Note: the PDK is modified. The flow below ran on IHP SG13G2 with a modified .lib file, in which the cells' delays, pin capacitances and power were randomly rescaled. The results are therefore not those of the original IHP SG13G2. The other PDK files (.lef, .gds, wire RC) are unchanged.

File: config.mk
export PLATFORM = ihp-sg13g2
export DESIGN_NAME = laplacian_stream
export DESIGN_NICKNAME = d
export VERILOG_FILES = /design/src/rtl/laplacian_pkg.sv /design/src/rtl/line_buffer.sv /design/src/rtl/laplacian_stream.sv
export SDC_FILE = /design/constraint.sdc
export NUM_CORES = 2
export LEC_CHECK = 0
export ABC_AREA = 1
export BUFFER_PORTS_ARGS = -buffer_cell sg13g2_buf_1
export CELL_PAD_IN_SITES_DETAIL_PLACEMENT = 1
export CELL_PAD_IN_SITES_GLOBAL_PLACEMENT = 1
export CORE_MARGIN = 20
export CORE_UTILIZATION = 40
export DETAILED_ROUTE_END_ITERATION = 16
export LIB_FILES = /design/modified/sg13g2_stdcell_typ_1p20V_25C.lib
export PLACE_DENSITY_LB_ADDON = 0.1
export SKIP_LAST_GASP = 1
export SYNTH_ARGS = -nofsm -noshare
export SYNTH_HDL_FRONTEND = slang
export SYNTH_SLANG_ARGS = --single-unit
File: constraint.sdc
create_clock -name clk_i -period 4 [get_ports clk_i]
set_input_delay 0.2 -clock clk_i [delete_from_list [all_inputs] [get_ports clk_i]]
set_output_delay 0.2 -clock clk_i [all_outputs]
set_load 0.005 [all_outputs]
File: src/rtl/laplacian_pkg.sv
// Shared types and constants for the streaming 3x3 Laplacian filter.
package laplacian_pkg;

    typedef enum logic [1:0] {
        IDLE  = 2'd0,
        FILL  = 2'd1,
        RUN   = 2'd2,
        FLUSH = 2'd3
    } lap_state_e;

    localparam logic LAP_MODE4 = 1'b0;   // 4c - (N+S+E+W)
    localparam logic LAP_MODE8 = 1'b1;   // 8c - (all eight neighbours)

    // Centre weights; every neighbour carries weight -1.
    localparam int LAP_W4_CENTRE = 4;
    localparam int LAP_W8_CENTRE = 8;

endpackage

File: src/rtl/line_buffer.sv
// One raster line of delay: shift register that advances once per enable,
// tap is the sample written DEPTH enables ago.
module line_buffer #(
    parameter int DEPTH = 320,
    parameter int WIDTH = 8
) (
    input  logic             clk_i,
    input  logic             shift_en,
    input  logic [WIDTH-1:0] din,
    output logic [WIDTH-1:0] tap
);

    logic [DEPTH-1:0][WIDTH-1:0] sr;

    // shift the line one position per accepted (or flushed) pixel
    always_ff @(posedge clk_i) begin
        if (shift_en)
            sr <= {sr[DEPTH-2:0], din};
    end

    assign tap = sr[DEPTH-1];

endmodule

File: src/rtl/laplacian_stream.sv
// Streaming 3x3 Laplacian edge filter with valid/ready on both sides.
// Optional build macro LAPLACIAN_CLAMP_EN saturates results to 0..2^PIX_W-1.
module laplacian_stream
    import laplacian_pkg::*;
#(
    parameter int IMG_W = 320,
    parameter int IMG_H = 240,
    parameter int PIX_W = 8,
    parameter int OUT_W = PIX_W + 4
) (
    input  logic             clk_i,
    input  logic             rst_i,
    input  logic             mode_i,
    input  logic             in_valid_i,
    output logic             in_ready_o,
    input  logic [PIX_W-1:0] in_data_i,
    output logic             out_valid_o,
    input  logic             out_ready_i,
    output logic [OUT_W-1:0] out_data_o,
    output logic             out_eof_o,
    output logic             busy_o
);

    localparam int CW = $clog2(IMG_W);
    localparam int RW = $clog2(IMG_H);

    lap_state_e state, state_nxt;

    logic [CW-1:0] in_col, out_col;
    logic [RW-1:0] in_row, out_row;
    logic          mode_q;

    // win[row][col]: row 0 = oldest line, col 1 = most recent of the two stored columns
    logic [2:0][1:0][PIX_W-1:0] win;
    logic [PIX_W-1:0] pix_in, tap0, tap1;

    logic out_free, accept, flush_load, load, shift;
    logic in_last, in_has_out, border, out_last;
    logic [OUT_W-1:0] centre_w, edge_sum, corner_sum, raw, res;

    function automatic logic [OUT_W-1:0] ext(input logic [PIX_W-1:0] p);
        return {{(OUT_W-PIX_W){1'b0}}, p};
    endfunction

    assign out_free   = !out_valid_o || out_ready_i;
    assign accept     = in_valid_i && in_ready_o;
    // FLUSH drains the last IMG_W+1 results; stop once the eof result is parked
    assign flush_load = (state == FLUSH) && out_free && !(out_valid_o && out_eof_o);
    assign in_last    = (in_row == RW'(IMG_H-1)) && (in_col == CW'(IMG_W-1));
    // pixel index >= IMG_W+1 completes the window for index - IMG_W - 1
    assign in_has_out = (in_row > RW'(1)) || ((in_row == RW'(1)) && (in_col != '0));
    assign load       = (accept && in_has_out) || flush_load;
    assign shift      = accept || flush_load;
    assign pix_in     = accept ? in_data_i : '0;

    assign border   = (out_row == '0) || (out_row == RW'(IMG_H-1)) ||
                      (out_col == '0) || (out_col == CW'(IMG_W-1));
    assign out_last = (out_row == RW'(IMG_H-1)) && (out_col == CW'(IMG_W-1));

    line_buffer #(.DEPTH(IMG_W), .WIDTH(PIX_W)) u_lb0 (
        .clk_i(clk_i), .shift_en(shift), .din(pix_in), .tap(tap0)
    );
    line_buffer #(.DEPTH(IMG_W), .WIDTH(PIX_W)) u_lb1 (
        .clk_i(clk_i), .shift_en(shift), .din(tap0), .tap(tap1)
    );

    // kernel on the window plus the incoming column; modular arithmetic is exact in OUT_W bits
    always_comb begin
        centre_w   = (mode_q == LAP_MODE8) ? OUT_W'(LAP_W8_CENTRE) : OUT_W'(LAP_W4_CENTRE);
        edge_sum   = ext(win[0][1]) + ext(win[2][1]) + ext(win[1][0]) + ext(tap0);
        corner_sum = ext(win[0][0]) + ext(tap1) + ext(win[2][0]) + ext(pix_in);
        raw        = centre_w * ext(win[1][1]) - edge_sum -
                     ((mode_q == LAP_MODE8) ? corner_sum : '0);
`ifdef LAPLACIAN_CLAMP_EN
        if (raw[OUT_W-1])
            res = '0;
        else if (raw > ext({PIX_W{1'b1}}))
            res = ext({PIX_W{1'b1}});
        else
            res = raw;
`else
        res = raw;
`endif
    end

    // state register
    always_ff @(posedge clk_i) begin
        if (rst_i) state <= IDLE;
        else       state <= state_nxt;
    end

    // next state and handshake outputs
    always_comb begin
        state_nxt  = state;
        in_ready_o = !rst_i && (state != FLUSH) && out_free;
        busy_o     = (state != IDLE);
        case (state)
            IDLE:  if (accept) state_nxt = FILL;
            FILL:  if (accept && in_row == RW'(1) && in_col == CW'(1)) state_nxt = RUN;
            RUN:   if (accept && in_last) state_nxt = FLUSH;
            FLUSH: if (out_valid_o && out_ready_i && out_eof_o) state_nxt = IDLE;
            default: state_nxt = IDLE;
        endcase
    end

    // input raster position and per-frame mode capture
    always_ff @(posedge clk_i) begin
        if (rst_i) begin
            in_col <= '0;
            in_row <= '0;
            mode_q <= LAP_MODE4;
        end else if (accept) begin
            if (state == IDLE) mode_q <= mode_i;
            if (in_col == CW'(IMG_W-1)) begin
                in_col <= '0;
                in_row <= (in_row == RW'(IMG_H-1)) ? '0 : in_row + 1'b1;
            end else begin
                in_col <= in_col + 1'b1;
            end
        end
    end

    // 3x2 window shift registers fed by the line-buffer taps and the incoming pixel
    always_ff @(posedge clk_i) begin
        if (rst_i) begin
            win <= '0;
        end else if (shift) begin
            for (int r = 0; r < 3; r++) win[r][0] <= win[r][1];
            win[0][1] <= tap1;
            win[1][1] <= tap0;
            win[2][1] <= pix_in;
        end
    end

    // output register: holds until taken, borders forced to zero
    always_ff @(posedge clk_i) begin
        if (rst_i) begin
            out_valid_o <= 1'b0;
            out_data_o  <= '0;
            out_eof_o   <= 1'b0;
            out_col     <= '0;
            out_row     <= '0;
        end else if (load) begin
            out_valid_o <= 1'b1;
            out_data_o  <= border ? '0 : res;
            out_eof_o   <= out_last;
            if (out_col == CW'(IMG_W-1)) begin
                out_col <= '0;
                out_row <= (out_row == RW'(IMG_H-1)) ? '0 : out_row + 1'b1;
            end else begin
                out_col <= out_col + 1'b1;
            end
        end else if (out_ready_i) begin
            out_valid_o <= 1'b0;
            out_eof_o   <= 1'b0;
        end
    end

endmodule

File: ihp-sg13g2_excerpts/config.mk
# From ihp-sg13g2/config.mk (excerpt)
# A value set with ?= is a default, which the design's own settings replace.
export DONT_USE_CELLS += \
sg13g2_lgcp_1 \
sg13g2_sighold \
sg13g2_slgcp_1 \
sg13g2_dfrbp_2
export CORE_MARGIN ?= 17.5
export PLACE_DENSITY ?= 0.65
export MIN_ROUTING_LAYER    ?= Metal2
export MAX_ROUTING_LAYER    ?= Metal5
File: ihp-sg13g2_excerpts/tech.lef
# From ihp-sg13g2/lef/sg13g2_tech.lef (excerpt)
LAYER Metal1
  TYPE ROUTING ;
  DIRECTION HORIZONTAL ;
  PITCH 0.42 ;
  WIDTH 0.16 ;
END Metal1
LAYER Metal2
  TYPE ROUTING ;
  DIRECTION VERTICAL ;
  PITCH 0.48 ;
  WIDTH 0.20 ;
END Metal2
LAYER Metal3
  TYPE ROUTING ;
  DIRECTION HORIZONTAL ;
  PITCH 0.42 ;
  WIDTH 0.20 ;
END Metal3
LAYER Metal4
  TYPE ROUTING ;
  DIRECTION VERTICAL ;
  PITCH 0.48 ;
  WIDTH 0.20 ;
END Metal4
LAYER Metal5
  TYPE ROUTING ;
  DIRECTION HORIZONTAL ;
  PITCH 0.42 ;
  WIDTH 0.20 ;
END Metal5
# From ihp-sg13g2/lef/sg13g2_stdcell.lef (excerpt)
SITE CoreSite
  CLASS CORE ;
  SIZE 0.48 BY 3.78 ;
END CoreSite
File: ihp-sg13g2_excerpts/setRC.tcl
# From ihp-sg13g2/setRC.tcl (excerpt)
# kohm/um and pF/um, for estimates until the routed wires are extracted.
set_layer_rc -layer Metal2 -resistance 2.53519E-03 -capacitance 1.69121E-04
set_layer_rc -layer Metal3 -resistance 1.54329E-03 -capacitance 1.82832E-04
set_layer_rc -layer Metal4 -resistance 6.31424E-04 -capacitance 1.66454E-04
set_layer_rc -layer Metal5 -resistance 6.84051E-04 -capacitance 8.57431E-05
set_wire_rc -signal -resistance 2.07259E-03 -capacitance 1.73072E-04
set_wire_rc -clock -resistance 2.48603E-03 -capacitance 1.44812E-04
File: ihp-sg13g2_excerpts/modified/cells.lib
/* modified .lib (not the original values) */
/* Excerpt of the modified library that the flow read. It holds, for a selection of cell families,
   the type with the most instances after synthesis. Some cells of the worst setup path after
   synthesis are included. Delay tables are given for some arcs of that path, cut to the rows and
   columns near its slews and loads. Of an arc's conditions, only those that set its delay on the
   path are kept. Further tables are examples, with their first few index points only. Everything
   else is left out. */
/* /design/modified/sg13g2_stdcell_typ_1p20V_25C.lib (modified) */
library (sg13g2_stdcell_typ_1p20V_25C) {
  delay_model : table_lookup;
  capacitive_load_unit (1,pf);
  leakage_power_unit : "1pW";
  time_unit : "1ns";
  voltage_unit : "1V";
  nom_voltage : 1.2;
  power_lut_template (POWER_7x7ds1) {
    variable_1 : input_transition_time;
    variable_2 : total_output_net_capacitance;
  }
  lu_table_template (TIMING_DELAY_7x7ds1) {
    variable_1 : input_net_transition;
    variable_2 : total_output_net_capacitance;
  }
  power_lut_template (passive_POWER_7x1ds1) {
    variable_1 : input_transition_time;
  }
  cell (sg13g2_a21oi_1) {
    area : 9.072;
    cell_leakage_power : 69.831;
    pin (Y) {
      direction : "output";
      function : "!((A1*A2)+B1)";
      timing () {
        related_pin : "A1";
        timing_sense : negative_unate;
        timing_type : combinational;
        cell_rise (TIMING_DELAY_7x7ds1) {
          index_1 ("0.0186, 0.0966, 0.174");
          index_2 ("0.001, 0.0234, 0.039");
          values ( \
            "0.0895985, 0.341323, 0.513286", \
            "0.138757, 0.403319, 0.576092", \
            "0.165667, 0.455443, 0.630415" \
          );
        }
      }
      internal_power () {
        related_pin : "B1";
        rise_power (POWER_7x7ds1) {
          index_1 ("0.0186, 0.0966, 0.174");
          index_2 ("0.001, 0.0234, 0.039");
          values ( \
            "0.00200635, 0.00240666, 0.00236973", \
            "0.00195317, 0.00218401, 0.00222698", \
            "0.00209094, 0.00211552, 0.00216876" \
          );
        }
      }
    }
    pin (A1) {
      direction : "input";
      capacitance : 0.00277281;
      rise_capacitance : 0.00274705;
      fall_capacitance : 0.00279857;
    }
    pin (A2) {
      direction : "input";
      capacitance : 0.00280553;
      rise_capacitance : 0.00284815;
      fall_capacitance : 0.00276291;
    }
    pin (B1) {
      direction : "input";
      capacitance : 0.00264803;
      rise_capacitance : 0.0027129;
      fall_capacitance : 0.00258317;
    }
  }
  cell (sg13g2_and2_1) {
    area : 9.072;
    cell_leakage_power : 86.6943;
    pin (X) {
      direction : "output";
      function : "(A*B)";
      timing () {
        related_pin : "A";
        timing_sense : positive_unate;
        timing_type : combinational;
        cell_rise (TIMING_DELAY_7x7ds1) {
          index_1 ("0.0186, 0.0966, 0.174");
          index_2 ("0.001, 0.0234");
          values ( \
            "0.0848608, 0.172905", \
            "0.126064, 0.215354", \
            "0.153102, 0.24345" \
          );
        }
      }
    }
    pin (A) {
      direction : "input";
      capacitance : 0.00312735;
      rise_capacitance : 0.00312958;
      fall_capacitance : 0.00312511;
    }
    pin (B) {
      direction : "input";
      capacitance : 0.00311943;
      rise_capacitance : 0.00318508;
      fall_capacitance : 0.00305377;
    }
  }
  cell (sg13g2_buf_1) {
    area : 7.2576;
    cell_leakage_power : 70.6029;
    pin (X) {
      direction : "output";
      function : "A";
    }
    pin (A) {
      direction : "input";
      capacitance : 0.00196915;
      rise_capacitance : 0.00199468;
      fall_capacitance : 0.00194362;
    }
  }
  cell (sg13g2_buf_16) {
    area : 45.36;
    pin (X) {
      direction : "output";
      function : "A";
      timing () {
        related_pin : "A";
        timing_sense : positive_unate;
        timing_type : combinational;
        cell_rise (TIMING_DELAY_7x7ds1) {
          index_1 ("0.0966, 0.174, 0.3294");
          index_2 ("0.001, 0.3744, 0.624");
          values ( \
            "0.171306, 0.30886, 0.389322", \
            "0.215988, 0.357231, 0.437335", \
            "0.280964, 0.429997, 0.509457" \
          );
        }
      }
    }
    pin (A) {
      direction : "input";
      capacitance : 0.0148334;
      rise_capacitance : 0.0150821;
      fall_capacitance : 0.0145847;
    }
  }
  cell (sg13g2_dfrbpq_1) {
    area : 48.9888;
    cell_leakage_power : 490.095;
    pin (Q) {
      direction : "output";
      function : "IQ";
      timing () {
        related_pin : "CLK";
        timing_sense : non_unate;
        timing_type : rising_edge;
        cell_fall (TIMING_DELAY_7x7ds1) {
          index_1 ("0.0186, 0.0966, 0.174");
          index_2 ("0.001, 0.0234");
          values ( \
            "0.161999, 0.219574", \
            "0.201489, 0.259196", \
            "0.228036, 0.285712" \
          );
        }
      }
    }
    pin (CLK) {
      direction : "input";
      capacitance : 0.00282507;
      rise_capacitance : 0.00302874;
      fall_capacitance : 0.00258746;
      internal_power () {
        rise_power (passive_POWER_7x1ds1) {
          index_1 ("0.0186, 0.0966, 0.174");
          values ( \
            "0.0133666, 0.0128992, 0.0129311" \
          );
        }
      }
    }
    pin (D) {
      direction : "input";
      capacitance : 0.00144801;
      rise_capacitance : 0.00143772;
      fall_capacitance : 0.00145831;
    }
    pin (RESET_B) {
      direction : "input";
      capacitance : 0.00518839;
      rise_capacitance : 0.00519852;
      fall_capacitance : 0.00517995;
    }
    ff (IQ,IQN) {
      clear : "RESET_B'";
      clocked_on : "CLK";
      next_state : "D";
    }
  }
  cell (sg13g2_inv_1) {
    area : 5.4432;
    cell_leakage_power : 32.7617;
    pin (Y) {
      direction : "output";
      function : "!(A)";
    }
    pin (A) {
      direction : "input";
      capacitance : 0.00355564;
      rise_capacitance : 0.00361981;
      fall_capacitance : 0.00349148;
    }
  }
  cell (sg13g2_inv_16) {
    area : 34.4736;
    pin (Y) {
      direction : "output";
      function : "!(A)";
      timing () {
        related_pin : "A";
        timing_sense : negative_unate;
        timing_type : combinational;
        cell_fall (TIMING_DELAY_7x7ds1) {
          index_1 ("0.0186, 0.0966, 0.174");
          index_2 ("0.001, 0.3744");
          values ( \
            "0.0262884, 0.105414", \
            "0.0481433, 0.168429", \
            "0.0593367, 0.215763" \
          );
        }
      }
    }
    pin (A) {
      direction : "input";
      capacitance : 0.0539903;
      rise_capacitance : 0.05495;
      fall_capacitance : 0.0530306;
    }
  }
  cell (sg13g2_mux2_1) {
    area : 18.144;
    cell_leakage_power : 253.729;
    pin (X) {
      direction : "output";
      function : "(!S*A0)+(S*A1)";
      timing () {
        related_pin : "A0";
        timing_sense : positive_unate;
        timing_type : combinational;
        cell_rise (TIMING_DELAY_7x7ds1) {
          index_1 ("0.0186, 0.0966, 0.174");
          index_2 ("0.001, 0.0234, 0.039");
          values ( \
            "0.0987584, 0.187037, 0.242526", \
            "0.143152, 0.231846, 0.287456", \
            "0.173361, 0.263172, 0.31896" \
          );
        }
      }
    }
    pin (A0) {
      direction : "input";
      capacitance : 0.00280836;
      rise_capacitance : 0.00285124;
      fall_capacitance : 0.00276546;
    }
    pin (A1) {
      direction : "input";
      capacitance : 0.00291346;
      rise_capacitance : 0.00295617;
      fall_capacitance : 0.00287074;
    }
    pin (S) {
      direction : "input";
      capacitance : 0.00510081;
      rise_capacitance : 0.00514756;
      fall_capacitance : 0.00505407;
    }
  }
  cell (sg13g2_nand2_1) {
    area : 7.2576;
    cell_leakage_power : 40.6228;
    pin (Y) {
      direction : "output";
      function : "!(A*B)";
    }
    pin (A) {
      direction : "input";
      capacitance : 0.00305909;
      rise_capacitance : 0.0031033;
      fall_capacitance : 0.00301487;
    }
    pin (B) {
      direction : "input";
      capacitance : 0.00315681;
      rise_capacitance : 0.00328179;
      fall_capacitance : 0.00303181;
    }
  }
  cell (sg13g2_nand2_2) {
    area : 10.8864;
    pin (Y) {
      direction : "output";
      function : "!(A*B)";
      timing () {
        related_pin : "B";
        timing_sense : negative_unate;
        timing_type : combinational;
        cell_rise (TIMING_DELAY_7x7ds1) {
          index_1 ("0.0186, 0.0966");
          index_2 ("0.001, 0.0468");
          values ( \
            "0.0408571, 0.149939", \
            "0.0809627, 0.221617" \
          );
        }
      }
    }
    pin (A) {
      direction : "input";
      capacitance : 0.00592712;
      rise_capacitance : 0.00602527;
      fall_capacitance : 0.00582897;
    }
    pin (B) {
      direction : "input";
      capacitance : 0.00605592;
      rise_capacitance : 0.00630945;
      fall_capacitance : 0.00580239;
    }
  }
  cell (sg13g2_nor2_1) {
    area : 7.2576;
    cell_leakage_power : 45.6079;
    pin (Y) {
      direction : "output";
      function : "!(A+B)";
      internal_power () {
        related_pin : "B";
        rise_power (POWER_7x7ds1) {
          index_1 ("0.0186, 0.0966, 0.174");
          index_2 ("0.001, 0.0234, 0.039");
          values ( \
            "0.00161027, 0.00191146, 0.00191327", \
            "0.00155014, 0.00172886, 0.00175447", \
            "0.00166122, 0.00171292, 0.00172664" \
          );
        }
      }
    }
    pin (A) {
      direction : "input";
      capacitance : 0.00285824;
      rise_capacitance : 0.00283145;
      fall_capacitance : 0.00288503;
    }
    pin (B) {
      direction : "input";
      capacitance : 0.00274392;
      rise_capacitance : 0.0028132;
      fall_capacitance : 0.00267462;
    }
  }
  cell (sg13g2_nor2b_2) {
    area : 12.7008;
    pin (Y) {
      direction : "output";
      function : "!(A+!B_N)";
      timing () {
        related_pin : "A";
        timing_sense : negative_unate;
        timing_type : combinational;
        cell_rise (TIMING_DELAY_7x7ds1) {
          index_1 ("0.0186, 0.0966");
          index_2 ("0.001, 0.0468, 0.078");
          values ( \
            "0.0319508, 0.173595, 0.267376", \
            "0.0533575, 0.210333, 0.304259" \
          );
        }
      }
    }
    pin (A) {
      direction : "input";
      capacitance : 0.00533135;
      rise_capacitance : 0.0054783;
      fall_capacitance : 0.00518441;
    }
    pin (B_N) {
      direction : "input";
      capacitance : 0.00251964;
      rise_capacitance : 0.00256152;
      fall_capacitance : 0.00247776;
    }
  }
  cell (sg13g2_o21ai_1) {
    area : 9.072;
    cell_leakage_power : 60.7872;
    pin (Y) {
      direction : "output";
      function : "!((A1+A2)*B1)";
      timing () {
        related_pin : "A1";
        timing_sense : negative_unate;
        timing_type : combinational;
        cell_rise (TIMING_DELAY_7x7ds1) {
          index_1 ("0.0186, 0.0966, 0.174");
          index_2 ("0.001, 0.0234, 0.039");
          values ( \
            "0.090236, 0.301896, 0.446828", \
            "0.12872, 0.345643, 0.490957", \
            "0.153743, 0.383083, 0.528929" \
          );
        }
      }
    }
    pin (A1) {
      direction : "input";
      capacitance : 0.00367499;
      rise_capacitance : 0.00377596;
      fall_capacitance : 0.00357402;
    }
    pin (A2) {
      direction : "input";
      capacitance : 0.00364125;
      rise_capacitance : 0.00384502;
      fall_capacitance : 0.00343749;
    }
    pin (B1) {
      direction : "input";
      capacitance : 0.0034985;
      rise_capacitance : 0.00359659;
      fall_capacitance : 0.00340041;
    }
  }
  cell (sg13g2_or2_1) {
    area : 9.072;
    cell_leakage_power : 73.5328;
    pin (X) {
      direction : "output";
      function : "(A+B)";
      timing () {
        related_pin : "B";
        timing_sense : positive_unate;
        timing_type : combinational;
        cell_fall (TIMING_DELAY_7x7ds1) {
          index_1 ("0.0186, 0.0966");
          index_2 ("0.001, 0.0234");
          values ( \
            "0.111821, 0.196034", \
            "0.15337, 0.238707" \
          );
        }
      }
    }
    pin (A) {
      direction : "input";
      capacitance : 0.0029625;
      rise_capacitance : 0.00295116;
      fall_capacitance : 0.00297383;
    }
    pin (B) {
      direction : "input";
      capacitance : 0.00275654;
      rise_capacitance : 0.00281875;
      fall_capacitance : 0.00269432;
    }
  }
  cell (sg13g2_tiehi) {
    area : 7.2576;
    cell_leakage_power : 47.0335;
    pin (L_HI) {
      direction : "output";
      function : "1";
    }
  }
  cell (sg13g2_xnor2_1) {
    area : 14.5152;
    cell_leakage_power : 97.3835;
    pin (Y) {
      direction : "output";
      function : "!(A^B)";
      timing () {
        related_pin : "B";
        timing_sense : positive_unate;
        timing_type : combinational;
        when : "A";
        cell_rise (TIMING_DELAY_7x7ds1) {
          index_1 ("0.0186, 0.0966, 0.174");
          index_2 ("0.001, 0.0234");
          values ( \
            "0.0884935, 0.175365", \
            "0.13043, 0.219261", \
            "0.158183, 0.248175" \
          );
        }
      }
      timing () {
        related_pin : "B";
        timing_sense : non_unate;
        timing_type : combinational;
        cell_rise (TIMING_DELAY_7x7ds1) {
          index_1 ("0.0186, 0.0966, 0.174");
          index_2 ("0.001, 0.0234, 0.039");
          values ( \
            "0.061282, 0.234273, 0.351303", \
            "0.0980708, 0.28109, 0.398497", \
            "0.121143, 0.325646, 0.444313" \
          );
        }
      }
    }
    pin (A) {
      direction : "input";
      capacitance : 0.0047223;
      rise_capacitance : 0.00475018;
      fall_capacitance : 0.00469442;
    }
    pin (B) {
      direction : "input";
      capacitance : 0.00427418;
      rise_capacitance : 0.00429207;
      fall_capacitance : 0.00425629;
    }
  }
}
The following results are with the modified .lib, not the original.
# Cells and area after synthesis, for the excerpt's cell types

Instances and area:

| library cell                  | number | area of all instances (um^2) |
|---|---|---|
| nor2_1                        | 5405   | 39227.3 |
| dfrbpq_1                      | 5219   | 255672.5 |
| a21oi_1                       | 5152   | 46738.9 |
| inv_1                         | 2689   | 14636.8 |
| buf_1                         | 1256   | 9115.5 |
| xnor2_1                       | 43     | 624.2 |
| nor2b_2                       | 31     | 393.7 |
| nand2_1                       | 20     | 145.2 |
| mux2_1                        | 14     | 254.0 |
| and2_1                        | 14     | 127.0 |
| nand2_2                       | 5      | 54.4 |
| buf_16                        | 3      | 136.1 |
| o21ai_1                       | 2      | 18.1 |
| inv_16                        | 1      | 34.5 |
| or2_1                         | 1      | 9.1 |
| tiehi                         | 1      | 7.3 |
| types not in the excerpt (20) | 351    | 4000.6 |
| all cells                     | 20207  | 371195.3 |

# Slew, load and delay along the worst setup path after synthesis

OpenSTA, ideal clock, no wires.

Path type: reg2reg
Launch clock arrival: 0.0000 ns

Arc by arc:

| library cell    | arc      | transitions  | input transition (ns) | fanout | output load (pF) | arc delay (ns) |
|---|---|---|---|---|---|---|
| dfrbpq_1        | CLK -> Q | rise -> fall | 0.0000                | 1      | 0.0146           | 0.1875 |
| buf_16          | A -> X   | fall -> fall | 0.0561                | 6      | 0.0203           | 0.1544 |
| nand2_2         | B -> Y   | fall -> rise | 0.0386                | 3      | 0.0119           | 0.0791 |
| nand2_2         | B -> Y   | rise -> fall | 0.0680                | 1      | 0.0073           | 0.1055 |
| buf_8           | A -> X   | fall -> fall | 0.0653                | 8      | 0.0315           | 0.1760 |
| nor2_2          | B -> Y   | fall -> rise | 0.0527                | 2      | 0.0211           | 0.1108 |
| buf_16          | A -> X   | rise -> rise | 0.1115                | 10     | 0.0844           | 0.2108 |
| inv_16          | A -> Y   | rise -> fall | 0.0705                | 7      | 0.0239           | 0.0474 |
| nor2b_2         | A -> Y   | fall -> rise | 0.0290                | 1      | 0.0076           | 0.0554 |
| buf_8           | A -> X   | rise -> rise | 0.0528                | 4      | 0.0150           | 0.1427 |
| xnor2_1         | B -> Y   | rise -> rise | 0.0416                | 2      | 0.0080           | 0.1281 |
| nor2b_2         | B_N -> Y | rise -> rise | 0.1386                | 2      | 0.0082           | 0.1578 |
| [17 not listed] | n/a      | n/a          | n/a                   | n/a    | n/a              | n/a |
| xnor2_1         | B -> Y   | rise -> rise | 0.1365                | 2      | 0.0083           | 0.1738 |
| nor2b_2         | A -> Y   | rise -> fall | 0.1483                | 2      | 0.0109           | 0.0703 |
| nor2_2          | A -> Y   | fall -> rise | 0.0493                | 1      | 0.0054           | 0.0648 |
| nor2_2          | B -> Y   | rise -> fall | 0.0486                | 3      | 0.0129           | 0.0479 |
| or2_1           | B -> X   | fall -> fall | 0.0485                | 2      | 0.0064           | 0.1480 |
| xnor2_1         | B -> Y   | fall -> rise | 0.0496                | 2      | 0.0054           | 0.1106 |
| nor2b_2         | B_N -> Y | rise -> rise | 0.1111                | 3      | 0.0136           | 0.1650 |
| nor2_2          | B -> Y   | rise -> fall | 0.0782                | 1      | 0.0052           | 0.0440 |
| nor2b_2         | A -> Y   | fall -> rise | 0.0362                | 2      | 0.0108           | 0.0678 |
| nor3_2          | C -> Y   | rise -> fall | 0.0674                | 1      | 0.0051           | 0.0432 |
| nor2_2          | B -> Y   | fall -> rise | 0.0338                | 1      | 0.0054           | 0.0510 |
| nor2_2          | B -> Y   | rise -> fall | 0.0448                | 1      | 0.0015           | 0.0279 |

Data arrival time: 4.3018 ns
Required time: 3.8647 ns
Setup slack: -0.4371 ns

The following results are with the modified .lib, not the original.
==> results.py <==
metrics = {
    "yosys": {
        "synthCells": 20207,
        "yosys_warnings": 1,
        "yosysSeqAreaShare": 0.689,
        "synth_seq_cells": 5219,
        "syn_avg_cell_area_um2": 18.4,
        "synth_cell_types": 36,
        "yosys.area.top_type": "dfrbpq_1",
        "syn_area_um2": 371000,
        "yosysTopAreaCellShare": 0.689,
        "synth.area.top_cells": "dfrbpq_1 (69%), a21oi_1 (13%), nor2_1 (11%), inv_1 (3.9%), buf_1 (2.5%)",
    },
    "worst_setup_path": {
        "slowest_delay_ns": 0.24,
        "start_kind": "flip-flop",
        "cpMaxStageDelayCell": "buf_8",
        "crit_start": "out_valid_o",
        "cp.arrival_ns": 5.38,
        "critPathCaptureType": "flip-flop",
        "cp.depth": 39,
        "rr_worst_depth": 39,
        "crit_family": "simple AND/OR/NAND/NOR gates",
        "crit_fanout": 5,
        "required_ns": 5.03,
        "critPathKind": "flip-flop to flip-flop",
        "cpMostUsedCell": "nor2_2",
        "reg2reg_slack_ns": -0.35,
        "cp_num_buf_inv": 6,
        "r2r-start": "out_valid_o",
    },
    "power": {
        "power_density_nw_per_um2": 334,
        "p_leak_nw": 23800,
        "max-vdd-ir-drop_v": 0.00819,
        "power_w": 0.153,
    },
    "detailed_routing": {
        "drc": 0,
        "dr_wl_metal4_um": 935,
        "dr.pass1.iters": 5,
        "routed_wl_mm": 501,
        "routed-wl-metal3_mm": 215,
        "vias_per_cell": 4.81,
        "vias": 131336,
        "drt_iter0_drc": 3234,
        "wl_per_cell_um": 18.3,
        "wirelength_metal2_mm": 285,
        "ant_nets": 0,
    },
    "worst_hold_path": {
        "min-delay-start": "u_lb0.sr[210]",
        "hold_class": "flip-flop to flip-flop",
        "hold-path-cell-count": 2,
    },
    "die": {
        "core_um2": 924000,
        "n_tap_cell": 0,
        "die_height_mm": 1.00,
        "rows": 254,
        "dieArea_um2": 1010000,
        "io_pins": 29,
        "initial_core_util": 0.402,
        "die_w_mm": 1.00,
    },
    "global_routing": {
        "grt-ovfl-total": 0,
        "grt_max_degree": 17,
        "grt_pass1_vias": 146673,
        "grt_first_pass_wirelength_mm": 856,
        "grt_antenna_before_repair": 7,
        "track_usage": 0.0645,
    },
    "sta": {
        "drv_fanout": 4,
        "max_freq_ghz": 0.230,
        "whs_ns": 0.327,
        "fin_crit_sh": 1.09,
        "timing.final.hold_violations": 0,
        "fin_skew_ns": 0.0377,
        "fin_ws_ns": -0.348,
        "drv_slew": 0,
        "setup_viol": 6,
        "layout_min_cycle_time_ns": 4.35,
        "worst_pin_slew_ns": 0.525,
        "fin_tns_setup_ns": -1.55,
        "rsz0062_at_grt": "true",
        "relSlewSlack": 0.791,
    },
    "layout": {
        "mostFrequentLayoutCell": "nor2_1",
        "nNetsFinal": 27315,
        "drive_above_1_share": 0.0658,
        "antennaDiodeCount": 0,
        "syn_to_final_growth_pct": 23.6,
        "final_cell_mix": "nor2_1 (5381), tiehi (5219), dfrbpq_1 (5218), a21oi_1 (5150), inv_1 (2685)",
    },
    "place": {
        "port_buffers": 28,
        "globalplace.congestion": 0.451,
        "hpwl_mm": 361,
    },
    "cts": {
        "htree_levels": 7,
        "clock_sinks": 5219,
        "cts_tree": "done",
        "cts_buffers": 850,
        "root_buffer": "buf_16",
        "insertion_delay_ns": 1.16,
        "clk_pin_slew_ns": 0.05,
        "cts.path.max_buffers": 5,
    },
    "status": {
        "outcome": "finished with violations",
        "violations": "fanout limit, setup timing",
    },
    "run": {
        "cap_violations": 0,
    },
}
-- repair_timing --
| item | in CTS | in global routing |
|---|---|---|
| hold buffers | 24 | 0 |
| gates cloned | 0 | 0 |
| gates resized for setup | 61 | 588 |
| endpoints found under the hold margin | 50 | 0 |
| setup buffers | 13 | 10 |
| setup endpoints to repair | 2685 | 1459 |
| pin swaps | 15 | 44 |
-- routing by layer --
layer   part of all wire  up-vias  GRT usage
Metal5          0.000028        -          0
Metal2              0.57    54023      0.156
Metal3              0.43      183      0.106
Metal1                 -    77127          -
Metal4            0.0019        3          0
-- where the power goes --
group | switching [W] | internal (W)
combinational | 0.00651 | 0.00392
sequential | 0.00292 | 0.0996
clock | 0.0149 | 0.0253
total | 0.0243 | 0.129
-- metrics by stage --
step,instances,instance area (um^2),util,worst slack [ns]
floorplan,25425,409000,-,-0.436
global placement,26396,417000,0.451,-0.708
detailed placement,26404,417000,0.451,-0.875
CTS,27306,457000,0.494,-0.307
global route,27315,459000,0.496,-0.773
finish,27315,459000,0.496,-0.348
-- worst paths after layout --
| path | endpoint |
|---|---|
| max | out_data_o[11] |
| min | u_lb0.sr[218] |
| max reg2reg | out_data_o[11] |
| min reg2reg | u_lb0.sr[218] |
-- sequential cells by signal, summed over array words and instances, names as in the netlist --
register,cells
u_lb1.sr,2552
in_row,8
u_lb1.tap,8
out_col,9
mode_q,1
u_lb0.sr,2552
in_col,9
out_valid_o,1
out_eof_o,1
out_row,8
u_lb0.tap,8
state,2
out_data_o,12
win,48
-- cell type report --
class	instances	area, um^2
flip-flops and latches	5219	256000
repair buffers	2299	19900
clock inverters	1	10.9
inverters	2694	14700
tie cells	5219	37900
clock buffers	864	39200
fillers	59822	466000
multi-input cells	11019	91600
-- cells in the mapped netlist (all sizes together) --
master,instances
nor2,5458
dfrbpq,5219
a21oi,5156
inv,2694
buf,1274
nor3,169
nor2b,77
xnor2,43
xor2,27
nand2,25
nor4,16
and2,14
mux2,14
nand3,6
a22oi,3
and3,3
a221oi,2
nand4,2
o21ai,2
nand2b,1
or2,1
tiehi,1
-- cells by family (layout without fill, tap and decap cells) --
logic type / after synthesis / after routing / share of synthesized area
compound gates: 5163 / 5163 / 0.126
xor+xnor: 70 / 70 / 0.00274
buf+inv: 3968 / 5858 / 0.0653
flops: 5219 / 5219 / 0.689
mux: 14 / 14 / 0.000684
other cells: 1 / 5219 / 0.0000196
simple gates: 5772 / 5772 / 0.116
-- tightest hold or removal path: stages, from the launching register on --
cell and delay (ns):
dfrbpq_1 0.19, nor2_1 0.06, a21oi_1 0.06
(Power assumes the default switching activity.)
